### config.mk
export PLATFORM = ihp-sg13g2
export DESIGN_NAME = vector_seq_ctrl
export DESIGN_NICKNAME = d
export VERILOG_FILES = /design/src/rtl/vector_seq_pkg.sv /design/src/rtl/sat_counter.sv /design/src/rtl/vector_seq_ctrl.sv
export SDC_FILE = /design/constraint.sdc
export NUM_CORES = 1
export LEC_CHECK = 0
export BUFFER_PORTS_ARGS = -buffer_cell sg13g2_buf_2
export CAP_MARGIN = 20
export CORE_ASPECT_RATIO = 1.1
export CORE_UTILIZATION = 56
export CTS_BUF_LIST = sg13g2_buf_4
export DETAILED_ROUTE_END_ITERATION = 8
export PLACE_DENSITY = 0.83
export SLEW_MARGIN = 20
export SYNTH_ARGS = -nofsm -noshare
export SYNTH_HDL_FRONTEND = slang
export SYNTH_HIERARCHICAL = 1
export SYNTH_SLANG_ARGS = --single-unit
export TNS_END_PERCENT = 100
### constraint.sdc
create_clock -name clk -period 1.9 [get_ports clk]
set_input_delay 0.19 -clock clk [delete_from_list [all_inputs] [get_ports clk]]
set_output_delay 0.19 -clock clk [all_outputs]
set_load 0.1 [all_outputs]
### src/rtl/vector_seq_pkg.sv
// Shared types and default widths for the test-vector sequencer.
package vector_seq_pkg;

    localparam int unsigned SETTLE_W   = 8;
    localparam int unsigned DEF_IN_W   = 6;
    localparam int unsigned DEF_OUT_W  = 7;
    localparam int unsigned DEF_SETTLE = 2;
    localparam int unsigned DEF_CNT_W  = 16;

    typedef enum logic [2:0] {
        StIdle,
        StLoad,
        StSettle,
        StReport,
        StDone
    } seq_state_e;

endpackage

### src/rtl/sat_counter.sv
// Saturating up-counter with synchronous clear; clear wins over increment.
module sat_counter
    import vector_seq_pkg::*;
#(
    parameter int unsigned CNT_W = DEF_CNT_W
) (
    input  logic             clk,
    input  logic             rst_n,
    input  logic             inc,
    input  logic             clr,
    output logic [CNT_W-1:0] out
);

    logic [CNT_W-1:0] r_cnt;

    always_ff @(posedge clk or negedge rst_n) begin
        if (!rst_n) begin
            r_cnt <= '0;
        end else if (clr) begin
            r_cnt <= '0;
        end else if (inc && (r_cnt != {CNT_W{1'b1}})) begin
            r_cnt <= r_cnt + 1'b1;
        end
    end

    assign out = r_cnt;

endmodule

### src/rtl/vector_seq_ctrl.sv
// Test-vector sequencer: drives stimulus onto a CUT, waits a settle time, then
// compares masked CUT outputs against expected values and reports the result.
module vector_seq_ctrl
    import vector_seq_pkg::*;
#(
    parameter int unsigned IN_W   = DEF_IN_W,
    parameter int unsigned OUT_W  = DEF_OUT_W,
    parameter int unsigned SETTLE = DEF_SETTLE,
    parameter int unsigned CNT_W  = DEF_CNT_W
) (
    input  logic             clk,
    input  logic             rst_n,
    input  logic             start,
    input  logic             abort,
    input  logic             vec_valid,
    output logic             vec_ready,
    input  logic [IN_W-1:0]  vec_in,
    input  logic [OUT_W-1:0] vec_exp,
    input  logic [OUT_W-1:0] vec_mask,
    input  logic             vec_last,
    output logic [IN_W-1:0]  dut_in,
    input  logic [OUT_W-1:0] dut_out,
    output logic             res_valid,
    input  logic             res_ready,
    output logic             res_fail,
    output logic [OUT_W-1:0] res_diff,
    output logic             busy,
    output logic             done,
    output logic [CNT_W-1:0] vec_count,
    output logic [CNT_W-1:0] err_count
);

    seq_state_e          r_state;
    logic [SETTLE_W-1:0] r_settle_cnt;
    logic [IN_W-1:0]     r_dut_in;
    logic [OUT_W-1:0]    r_exp;
    logic [OUT_W-1:0]    r_mask;
    logic                r_last;
    logic [OUT_W-1:0]    r_res_diff;
    logic                r_res_fail;
    logic                r_res_valid;
    logic                r_done;

    logic [OUT_W-1:0]    w_diff;
    logic                w_sample;
    logic                w_clr;

    assign w_diff   = (dut_out ^ r_exp) & r_mask;
    assign w_sample = (r_state == StSettle) && (r_settle_cnt == '0) && !abort;
    assign w_clr    = start && !abort && ((r_state == StIdle) || (r_state == StDone));

    always_ff @(posedge clk or negedge rst_n) begin
        if (!rst_n) begin
            r_state      <= StIdle;
            r_settle_cnt <= '0;
            r_dut_in     <= '0;
            r_exp        <= '0;
            r_mask       <= '0;
            r_last       <= 1'b0;
            r_res_diff   <= '0;
            r_res_fail   <= 1'b0;
            r_res_valid  <= 1'b0;
            r_done       <= 1'b0;
        end else if (abort) begin
            // Counters, dut_in and the last result are deliberately kept.
            r_state     <= StIdle;
            r_res_valid <= 1'b0;
            r_done      <= 1'b0;
        end else begin
            case (r_state)
                StIdle, StDone: begin
                    if (start) begin
                        r_state <= StLoad;
                        r_done  <= 1'b0;
                    end
                end
                StLoad: begin
                    if (vec_valid) begin
                        r_dut_in     <= vec_in;
                        r_exp        <= vec_exp;
                        r_mask       <= vec_mask;
                        r_last       <= vec_last;
                        r_settle_cnt <= SETTLE_W'(SETTLE - 1);
                        r_state      <= StSettle;
                    end
                end
                StSettle: begin
                    if (r_settle_cnt == '0) begin
                        r_res_diff  <= w_diff;
                        r_res_fail  <= |w_diff;
                        r_res_valid <= 1'b1;
                        r_state     <= StReport;
                    end else begin
                        r_settle_cnt <= r_settle_cnt - 1'b1;
                    end
                end
                StReport: begin
                    if (res_ready) begin
                        r_res_valid <= 1'b0;
                        if (r_last) begin
                            r_state <= StDone;
                            r_done  <= 1'b1;
                        end else begin
                            r_state <= StLoad;
                        end
                    end
                end
                default: r_state <= StIdle;
            endcase
        end
    end

    sat_counter #(
        .CNT_W (CNT_W)
    ) u_vec_cnt (
        .clk   (clk),
        .rst_n (rst_n),
        .inc   (w_sample),
        .clr   (w_clr),
        .out   (vec_count)
    );

    sat_counter #(
        .CNT_W (CNT_W)
    ) u_err_cnt (
        .clk   (clk),
        .rst_n (rst_n),
        .inc   (w_sample && (|w_diff)),
        .clr   (w_clr),
        .out   (err_count)
    );

    assign vec_ready = (r_state == StLoad) && !abort;
    assign busy      = (r_state != StIdle) && (r_state != StDone);
    assign dut_in    = r_dut_in;
    assign res_valid = r_res_valid;
    assign res_fail  = r_res_fail;
    assign res_diff  = r_res_diff;
    assign done      = r_done;

endmodule

==> out/results.txt, run 1 <==
Synthesized area -> 6639 µm²
Max Cap Viol -> 0
Most used cell, CP -> nor3_1
Reg2Reg Launch Point -> r_settle_cnt[4]
Register area -> 3625 µm²
Tightest Hold Check Type -> input pin to register
# setup viols final -> 0
Vias in the first global route -> 3130
Layout Cells excl Fill -> 489
Post-DP HPWL -> 9596 µm
Max-fanout violation count -> 1
Crit-path cells -> nor4_2 -> and2_1 -> nand2_2 -> inv_1 -> nand3_1 -> nor3_1 -> and4_1 -> nor3_1
Synth area leader -> dfrbpq_1
CTS Buf Count -> 17
Setup tns final -> 0 ps
Routed Antenna Nets -> 0
DR WL/cell -> 24.80 µm
Slew of the pin with the lowest slew margin -> 361.4 ps
H-tree depth -> 4
Period minus WS final -> 1702 ps
CTS tree -> done
# DRC -> 0
Slowest stage delay, CP -> 320 ps
Hold_ws -> 97.37 ps
Max-slew violations -> 0
DR WL Metal4 -> 259 µm
CP delay by family, top -> simple AND/OR/NAND/NOR gates
Cells after DPL -> 465
WP buf/inv -> 1
Multi-input logic area -> 2729 µm²
Fraction of layout cells with a size suffix above 1 -> 0.2290
Cells after Synth -> 364
Max FO, Critical Path -> 7
Commonest cells post-synth -> dfrbpq_1, a21oi_1, nand2_1, o21ai_1, nor3_1
Antenna violations before repair -> 0
Clk buf depth -> 2
Root buf cell -> buf_4
Max Clock Freq -> 0.5875 GHz
Hold Fails Final Rpt -> 0
WS Path Type -> register to register
Tap cell count -> 0
Overall global routing resource usage -> 0.08230
Arr. time, crit path -> 1870 ps
Crit path from -> r_settle_cnt[4]
Layout Skew -> 5.494 ps
Syn nets -> 398
Ys Warns -> 5
Cell with the most instances after synthesis -> dfrbpq_1
Top cell type's share of synthesized area -> 0.5461
Flop and latch count out of synthesis -> 74
Antenna diode count -> 0
Dominant cells by area after synthesis -> dfrbpq_1, mux2_1, a21oi_1, o21ai_1, nor3_1
Slew margin rel. -> 0.8559
RSZ-0062 raised after global routing -> false
Via count -> 3090
DIE AREA -> 20710 µm²
Port bufs -> 83
IO Count -> 84
First-pass GRT wire length -> 19400 µm
Outcome -> complete, but fails checks
Site row count -> 29
P per Cell Area -> 624.3 nW/µm²
Chip width -> 138.8 µm
Gr ovfl total -> 0
Via-per-instance ratio -> 6.319
DR iter-0 viols -> 247
Failing checks -> max-fanout violations
WP data required -> 2060 ps
Area growth syn-to-layout -> 16.04%
Nets -> 519
Drt pass-1 iters -> 4
Post-synth cell types -> 33
Die Ht -> 149.2 µm
Clk sinks -> 74
Critical path's slowest cell -> nor3_1
Endpoint class of the critical path -> register
Clk slew on worst S/H paths -> 40 ps
Top_reg_cell synth -> dfrbpq_1
WL final -> 12130 µm
Metal2 wire length -> 6596 µm
Metal3 WL -> 5271 µm
Final period util -> 0.8958
Sequential area share after synthesis -> 0.5461
Worst skew pair latency -> 280 ps
Largest net degree at the start of global routing -> 17
Starting Density -> 0.5868
Pleak -> 268.8 nW
Min-Delay Startpoint -> vec_in[0]
GPL Wtd Cong -> 0.5147
VDD IR max -> 5.530 mV
Mean Syn Cell Area -> 18.24 µm²
PostCTS Resize Cnt -> 0
Fillers -> 530
CP Launch Type -> register
Placeable Area -> 11310 µm²
==> registers in the layout, indices dropped and copies added (netlist names) <==
register,flops
res_valid,1
u_vec_cnt/out,16
done,1
r_settle_cnt,8
res_diff,7
r_mask,7
dut_in,6
r_last,1
r_exp,7
u_err_cnt/out,16
r_state,3
res_fail,1
==> path summary, 6_finish.rpt <==
kind	to	slack, ps	depth (start not counted)
hold reg to reg	res_diff[4]	290	2
setup / recovery	u_vec_cnt/out[10]	200	8
min in group asynchronous	r_state[2]	120	1
hold / removal	dut_in[0]	100	2
setup reg to reg	u_vec_cnt/out[10]	200	8
max in group asynchronous	u_err_cnt/out[9]	1140	4
==> placed cells by master (no fill, tap or decap), types with 5 or more instances in the layout <==
cell type  count
nor2b_1       14
nand3_1       12
buf_4         17
nand2_1       32
buf_2         83
mux2_1        24
a21oi_1       36
buf_1         27
nor3_1        27
nor2_1        18
nand4_1        7
dfrbpq_1      74
and2_1         5
o21ai_1       32
xor2_1         7
and4_1         8
inv_1         27
or2_1          5
==> report_power, final <==
part           internal [mW]  total [mW]  switching [mW]
logic                  0.436        1.34           0.903
clock network          0.335       0.682           0.347
registers               2.61        2.79           0.180
total                   3.38        4.81            1.43
==> stage by stage <==
step,utilization,power [mW],cell area (µm²),setup WS [ps]
final,0.6810,4.810,7704,197.9
after global routing,0.6810,5.017,7704,31.09
after CTS,0.6804,4.833,7697,144.2
after detailed placement,0.6557,4.159,7417,146.2
after global placement,0.6557,4.116,7417,253.5
after floorplan,-,3.875,6639,176.1
==> what timing repair did <==
item | 4_1_cts | 5_1_grt
endpoints found under the setup margin | 0 | 3
setup buffers | 0 | 1
hold buffers | 0 | 0
hold endpoints to repair | 0 | 0
==> metal layers <==
layer,GRT usage,part of all wire
Metal5,0,0
Metal4,0,0.021
Metal3,0.1274,0.43
Metal2,0.2136,0.54
==> cells by family after synthesis <==
logic type / Yosys count / share of synthesized area
DFF: 74 / 0.5461
muxes: 24 / 0.06559
buffers and inverters: 30 / 0.04291
xor gates and xnor gates: 7 / 0.01531
and+or+nand+nor: 151 / 0.2184
AOI/OAI and AO/OA: 78 / 0.1118
==> area by class of cell <==
class | instances | share of cell area
Timing Repair Buffer | 110 | 0.1232
Sequential cell | 74 | 0.4706
Multi-Input combinational cell | 260 | 0.3542
Clock inverter | 6 | 0.004239
Inverter | 22 | 0.01578
Clock buffer | 17 | 0.03203
(Power assumes the default switching activity.)
==> inputs of run 2 (changes only) <==
--- a/config.mk
+++ b/config.mk
@@ -7,8 +7,10 @@
 export LEC_CHECK = 0
 export BUFFER_PORTS_ARGS = -buffer_cell sg13g2_buf_2
 export CAP_MARGIN = 20
+export CELL_PAD_IN_SITES_DETAIL_PLACEMENT = 0
+export CELL_PAD_IN_SITES_GLOBAL_PLACEMENT = 1
 export CORE_ASPECT_RATIO = 1.1
-export CORE_UTILIZATION = 56
+export CORE_UTILIZATION = 45
 export CTS_BUF_LIST = sg13g2_buf_4
 export DETAILED_ROUTE_END_ITERATION = 8
 export PLACE_DENSITY = 0.83
==> out/results.txt, run 2 (synthesis gave the netlist of run 1 again) <==
First-pass GRT wire length -> 19670 µm
DIE AREA -> 24490 µm²
GPL Wtd Cong -> 0.5281
Root buf cell -> buf_4
DR WL Metal4 -> 107 µm
Clk sinks -> 74
CTS Buf Count -> 17
VDD IR max -> 9.061 mV
Site row count -> 33
Slowest stage delay, CP -> 260 ps
Tightest Hold Check Type -> input pin to register
Post-DP HPWL -> 9491 µm
CP Launch Type -> register
WP data required -> 2070 ps
WP buf/inv -> 1
H-tree depth -> 4
Most used cell, CP -> nor4_2
Setup tns final -> 0 ps
Overall global routing resource usage -> 0.07015
Via-per-instance ratio -> 6.031
Critical path's slowest cell -> nor4_2
WL final -> 12030 µm
CTS tree -> done
Endpoint class of the critical path -> register
Port bufs -> 83
Metal2 wire length -> 6413 µm
Nets -> 519
Cell area after layout -> 7708 µm²
DR iter-0 viols -> 144
Starting Density -> 0.4620
Outcome -> complete, but fails checks
Via count -> 2949
DR WL/cell -> 24.61 µm
Layout Skew -> 6.867 ps
Tap cell count -> 0
Area growth syn-to-layout -> 16.10%
Antenna violations before repair -> 0
Most common cell after layout, fill and taps aside -> buf_2
IO Count -> 84
Largest net degree at the start of global routing -> 17
Max-slew violations -> 0
# setup viols final -> 0
Clk buf depth -> 2
Slew of the pin with the lowest slew margin -> 464.8 ps
# DRC -> 0
Crit-path cells -> nor4_2 -> and2_1 -> nand2_2 -> inv_1 -> nand3_1 -> nor4_2 -> and3_1 -> mux2_1
Pleak -> 452.5 nW
Cell Area, Placed -> 7428 µm²
WS Path Type -> register to register
Routed Antenna Nets -> 0
DR top layer -> Metal4
CP delay by family, top -> simple AND/OR/NAND/NOR gates
Arr. time, crit path -> 1820 ps
Antenna diode count -> 0
P per Cell Area -> 623.0 nW/µm²
Period minus WS final -> 1658 ps
Final period util -> 0.8724
Failing checks -> max-fanout violations
Max Clock Freq -> 0.6033 GHz
Max-fanout violation count -> 1
RSZ-0062 raised after global routing -> false
Placeable Area -> 14370 µm²
Fraction of layout cells with a size suffix above 1 -> 0.2331
Gr ovfl total -> 0
Worst skew pair latency -> 280 ps
Chip width -> 150.8 µm
Hold Fails Final Rpt -> 0
Metal3 WL -> 5512 µm
Die Ht -> 162.4 µm
Post-CTS Hold Buffers -> 0
Vias in the first global route -> 3148
Slew margin rel. -> 0.8146
Max Cap Viol -> 0
Most frequent cells in the layout -> buf_2, dfrbpq_1, a21oi_1
Drt pass-1 iters -> 4
Clk slew on worst S/H paths -> 40 ps
Max FO, Critical Path -> 6
Fillers -> 818
-- run 2: cell count changes in the layout (fill, tap and decap cells not counted) --
cell	before	now
buf_1	27	25
buf_2	83	85
-- run 2: layout make-up --
type,count,area [µm²],area share
clock inverter,6,32.66,0.004237
timing repair buffer,110,952.6,0.1236
multi-input combinational,260,2729,0.3540
clock buffer,17,246.8,0.03202
inverter,22,121.6,0.01577
sequential,74,3625,0.4703
-- run 2: worst register-to-register path: stages, from the launching register on --
cell      delay [ps]
dfrbpq_1         210
nor4_2           170
and2_1           150
nand2_2           80
inv_1            100
nand3_1          220
nor4_2           260
and3_1           200
mux2_1           160
-- run 2: power breakdown --
part           switching [mW]  internal (mW)
sequential              0.181           2.61
clock                   0.349          0.335
combinational           0.892          0.436
total                    1.42           3.38
-- run 2: layer usage --
metal,vias up,track usage
Metal1,1596,-
Metal2,1327,0.1660
Metal3,26,0.1183
Metal4,0,0.0007360
Metal5,-,0
-- run 2: repair_timing --
item,in CTS,in global routing
resized for setup,0,0
setup buffers,0,0
endpoints found under the setup margin,0,1
-- run 2: path summary, 6_finish.rpt --
path,from,endpoint,slack (ps),depth (start not counted)
setup / recovery,r_settle_cnt[4],u_vec_cnt/out[13],240,8
hold / removal,vec_exp[3],r_exp[3],100,2
setup reg to reg,r_settle_cnt[4],u_vec_cnt/out[13],240,8
hold reg to reg,res_diff[0],res_diff[0],290,2
max in group asynchronous,rst_n,r_settle_cnt[5],1170,4
min in group asynchronous,rst_n,dut_in[0],140,1
-- run 2: stage by stage --
stage               power (mW)  hold WS, ps  utilization  cells  worst slack, ps
floorplan                3.875        263.8            -    364            176.1
global placement         4.128        272.4       0.5169    466            258.7
detailed placement       4.151        281.6       0.5169    466            204.4
CTS                      4.840        75.64       0.5364    489            196.2
global route             5.027        48.61       0.5364    489            11.75
finish                   4.802        96.88       0.5364    489            242.4
==> inputs of run 3 (changes only) <==
--- a/config.mk
+++ b/config.mk
@@ -10,10 +10,10 @@
 export CELL_PAD_IN_SITES_DETAIL_PLACEMENT = 0
 export CELL_PAD_IN_SITES_GLOBAL_PLACEMENT = 1
 export CORE_ASPECT_RATIO = 1.1
-export CORE_UTILIZATION = 45
+export CORE_UTILIZATION = 35
 export CTS_BUF_LIST = sg13g2_buf_4
 export DETAILED_ROUTE_END_ITERATION = 8
-export PLACE_DENSITY = 0.83
+export PLACE_DENSITY = 0.67
 export SLEW_MARGIN = 20
 export SYNTH_ARGS = -nofsm -noshare
 export SYNTH_HDL_FRONTEND = slang
==> out/results.txt, run 3 (synthesis gave the netlist of run 1 again) <==
Slew margin rel. -> 0.8509
Slew of the pin with the lowest slew margin -> 373.9 ps
Drt pass-1 iters -> 4
Pleak -> 690.9 nW
DIE AREA -> 29840 µm²
Clk sinks -> 74
Setup tns final -> 0 ps
Tap cell count -> 0
Worst skew pair latency -> 290 ps
Via-per-instance ratio -> 6.038
Metal4 GRT Util -> 0
GR Util Metal2 -> 0.1434
Reg2Reg Launch Point -> r_settle_cnt[4]
Max Cap Viol -> 0
RSZ-0062 raised after global routing -> false
Cell Area, Placed -> 7468 µm²
Site row count -> 37
Root buf cell -> buf_4
CTS tree -> done
Antenna diode count -> 0
Register area -> 3625 µm²
Crit path from -> r_settle_cnt[4]
Placeable Area -> 18330 µm²
Postcts setup bufs -> 0
Port bufs -> 83
Arr. time, crit path -> 1840 ps
Largest net degree at the start of global routing -> 17
Tightest Hold Check Type -> input pin to register
GRT Max-Usage Layer -> Metal2
Layout Skew -> 6.556 ps
Nets -> 524
# DRC -> 0
P per Cell Area -> 621.0 nW/µm²
Fraction of layout cells with a size suffix above 1 -> 0.2287
Fillers -> 1154
IO Count -> 84
Post-DP HPWL -> 10050 µm
Clk slew on worst S/H paths -> 50 ps
# setup viols final -> 0
H-tree depth -> 4
Starting Density -> 0.3622
Max-fanout violation count -> 1
Chip width -> 166.3 µm
Outcome -> complete, but fails checks
WS Path Type -> register to register
Via count -> 2983
Overall global routing resource usage -> 0.05966
CTS Buf Count -> 17
Cell area after layout -> 7747 µm²
Gr ovfl total -> 0
Grt Metal3 use -> 0.1006
Min-Delay Startpoint -> vec_in[1]
Die Ht -> 179.4 µm
Max-slew violations -> 0
Hold Fails Final Rpt -> 0
Clk buf depth -> 2
Vias in the first global route -> 3138
Most common cell after layout, fill and taps aside -> buf_2
Antenna violations before repair -> 0
PostCTS Resize Cnt -> 0
WP data required -> 2070 ps
Max Clock Freq -> 0.5998 GHz
Max FO, Critical Path -> 5
Area growth syn-to-layout -> 16.70%
WL final -> 12670 µm
Period minus WS final -> 1667 ps
Endpoint class of the critical path -> register
First-pass GRT wire length -> 19870 µm
Routed Antenna Nets -> 0
GPL Wtd Cong -> 0.5325
Post-CTS Hold Buffers -> 0
DR iter-0 viols -> 128
CP Launch Type -> register
Failing checks -> max-fanout violations
VDD IR max -> 6.370 mV
Final period util -> 0.8775
Most frequent cells in the layout -> buf_2, dfrbpq_1, a21oi_1
Multi-input logic area -> 2729 µm²
DR WL/cell -> 25.65 µm
[run 3: cell count changes in the layout (fill, tap and decap cells not counted)]
cell	change
buf_2	-2
buf_1	+6
buf_4	+1
[run 3: metrics by stage]
stage	hold slack (ps)	total power, mW	setup slack, ps	util	cells
after global routing	51.88	5.041	63.49	0.4227	494
after global placement	273.2	4.152	268.4	0.4075	471
after CTS	67.32	4.858	241.2	0.4227	494
final	90.92	4.812	232.7	0.4227	494
after floorplan	263.8	3.875	176.1	-	364
after detailed placement	281.6	4.162	247.6	0.4075	471
[run 3: final timing paths]
path | to | cells past startpoint | slack (ps)
max reg2reg | u_vec_cnt/out[10] | 9 | 230
max | u_vec_cnt/out[10] | 9 | 230
min in group asynchronous | dut_in[1] | 1 | 150
max in group asynchronous | u_vec_cnt/out[15] | 3 | 1190
min | dut_in[1] | 2 | 90
min reg2reg | res_diff[0] | 2 | 290
[run 3: layout make-up]
cell class,count,area share
clock buffer,17,0.03185
clock inverter,6,0.004215
inverter,22,0.01569
multi-input combinational,260,0.3522
sequential,74,0.4679
timing repair buffer,115,0.1281
[run 3: worst max-delay path: stages, from the launching register on]
cell and delay (ps):
dfrbpq_1 210, nor4_2 180, and2_1 150, nand2_2 100
inv_1 120, nand3_1 140, buf_1 130, nor3_1 270
and4_1 230, nor3_1 40
[run 3: where the power goes]
part | internal [mW] | total, mW | switching (mW)
clock network | 0.335 | 0.691 | 0.355
logic | 0.440 | 1.34 | 0.902
registers | 2.61 | 2.78 | 0.171
[run 3: routing by layer]
layer | up-vias | wire [µm]
Metal1 | 1607 | -
Metal2 | 1351 | 6651
Metal3 | 25 | 5926
Metal4 | 0 | 93
Metal5 | - | 0
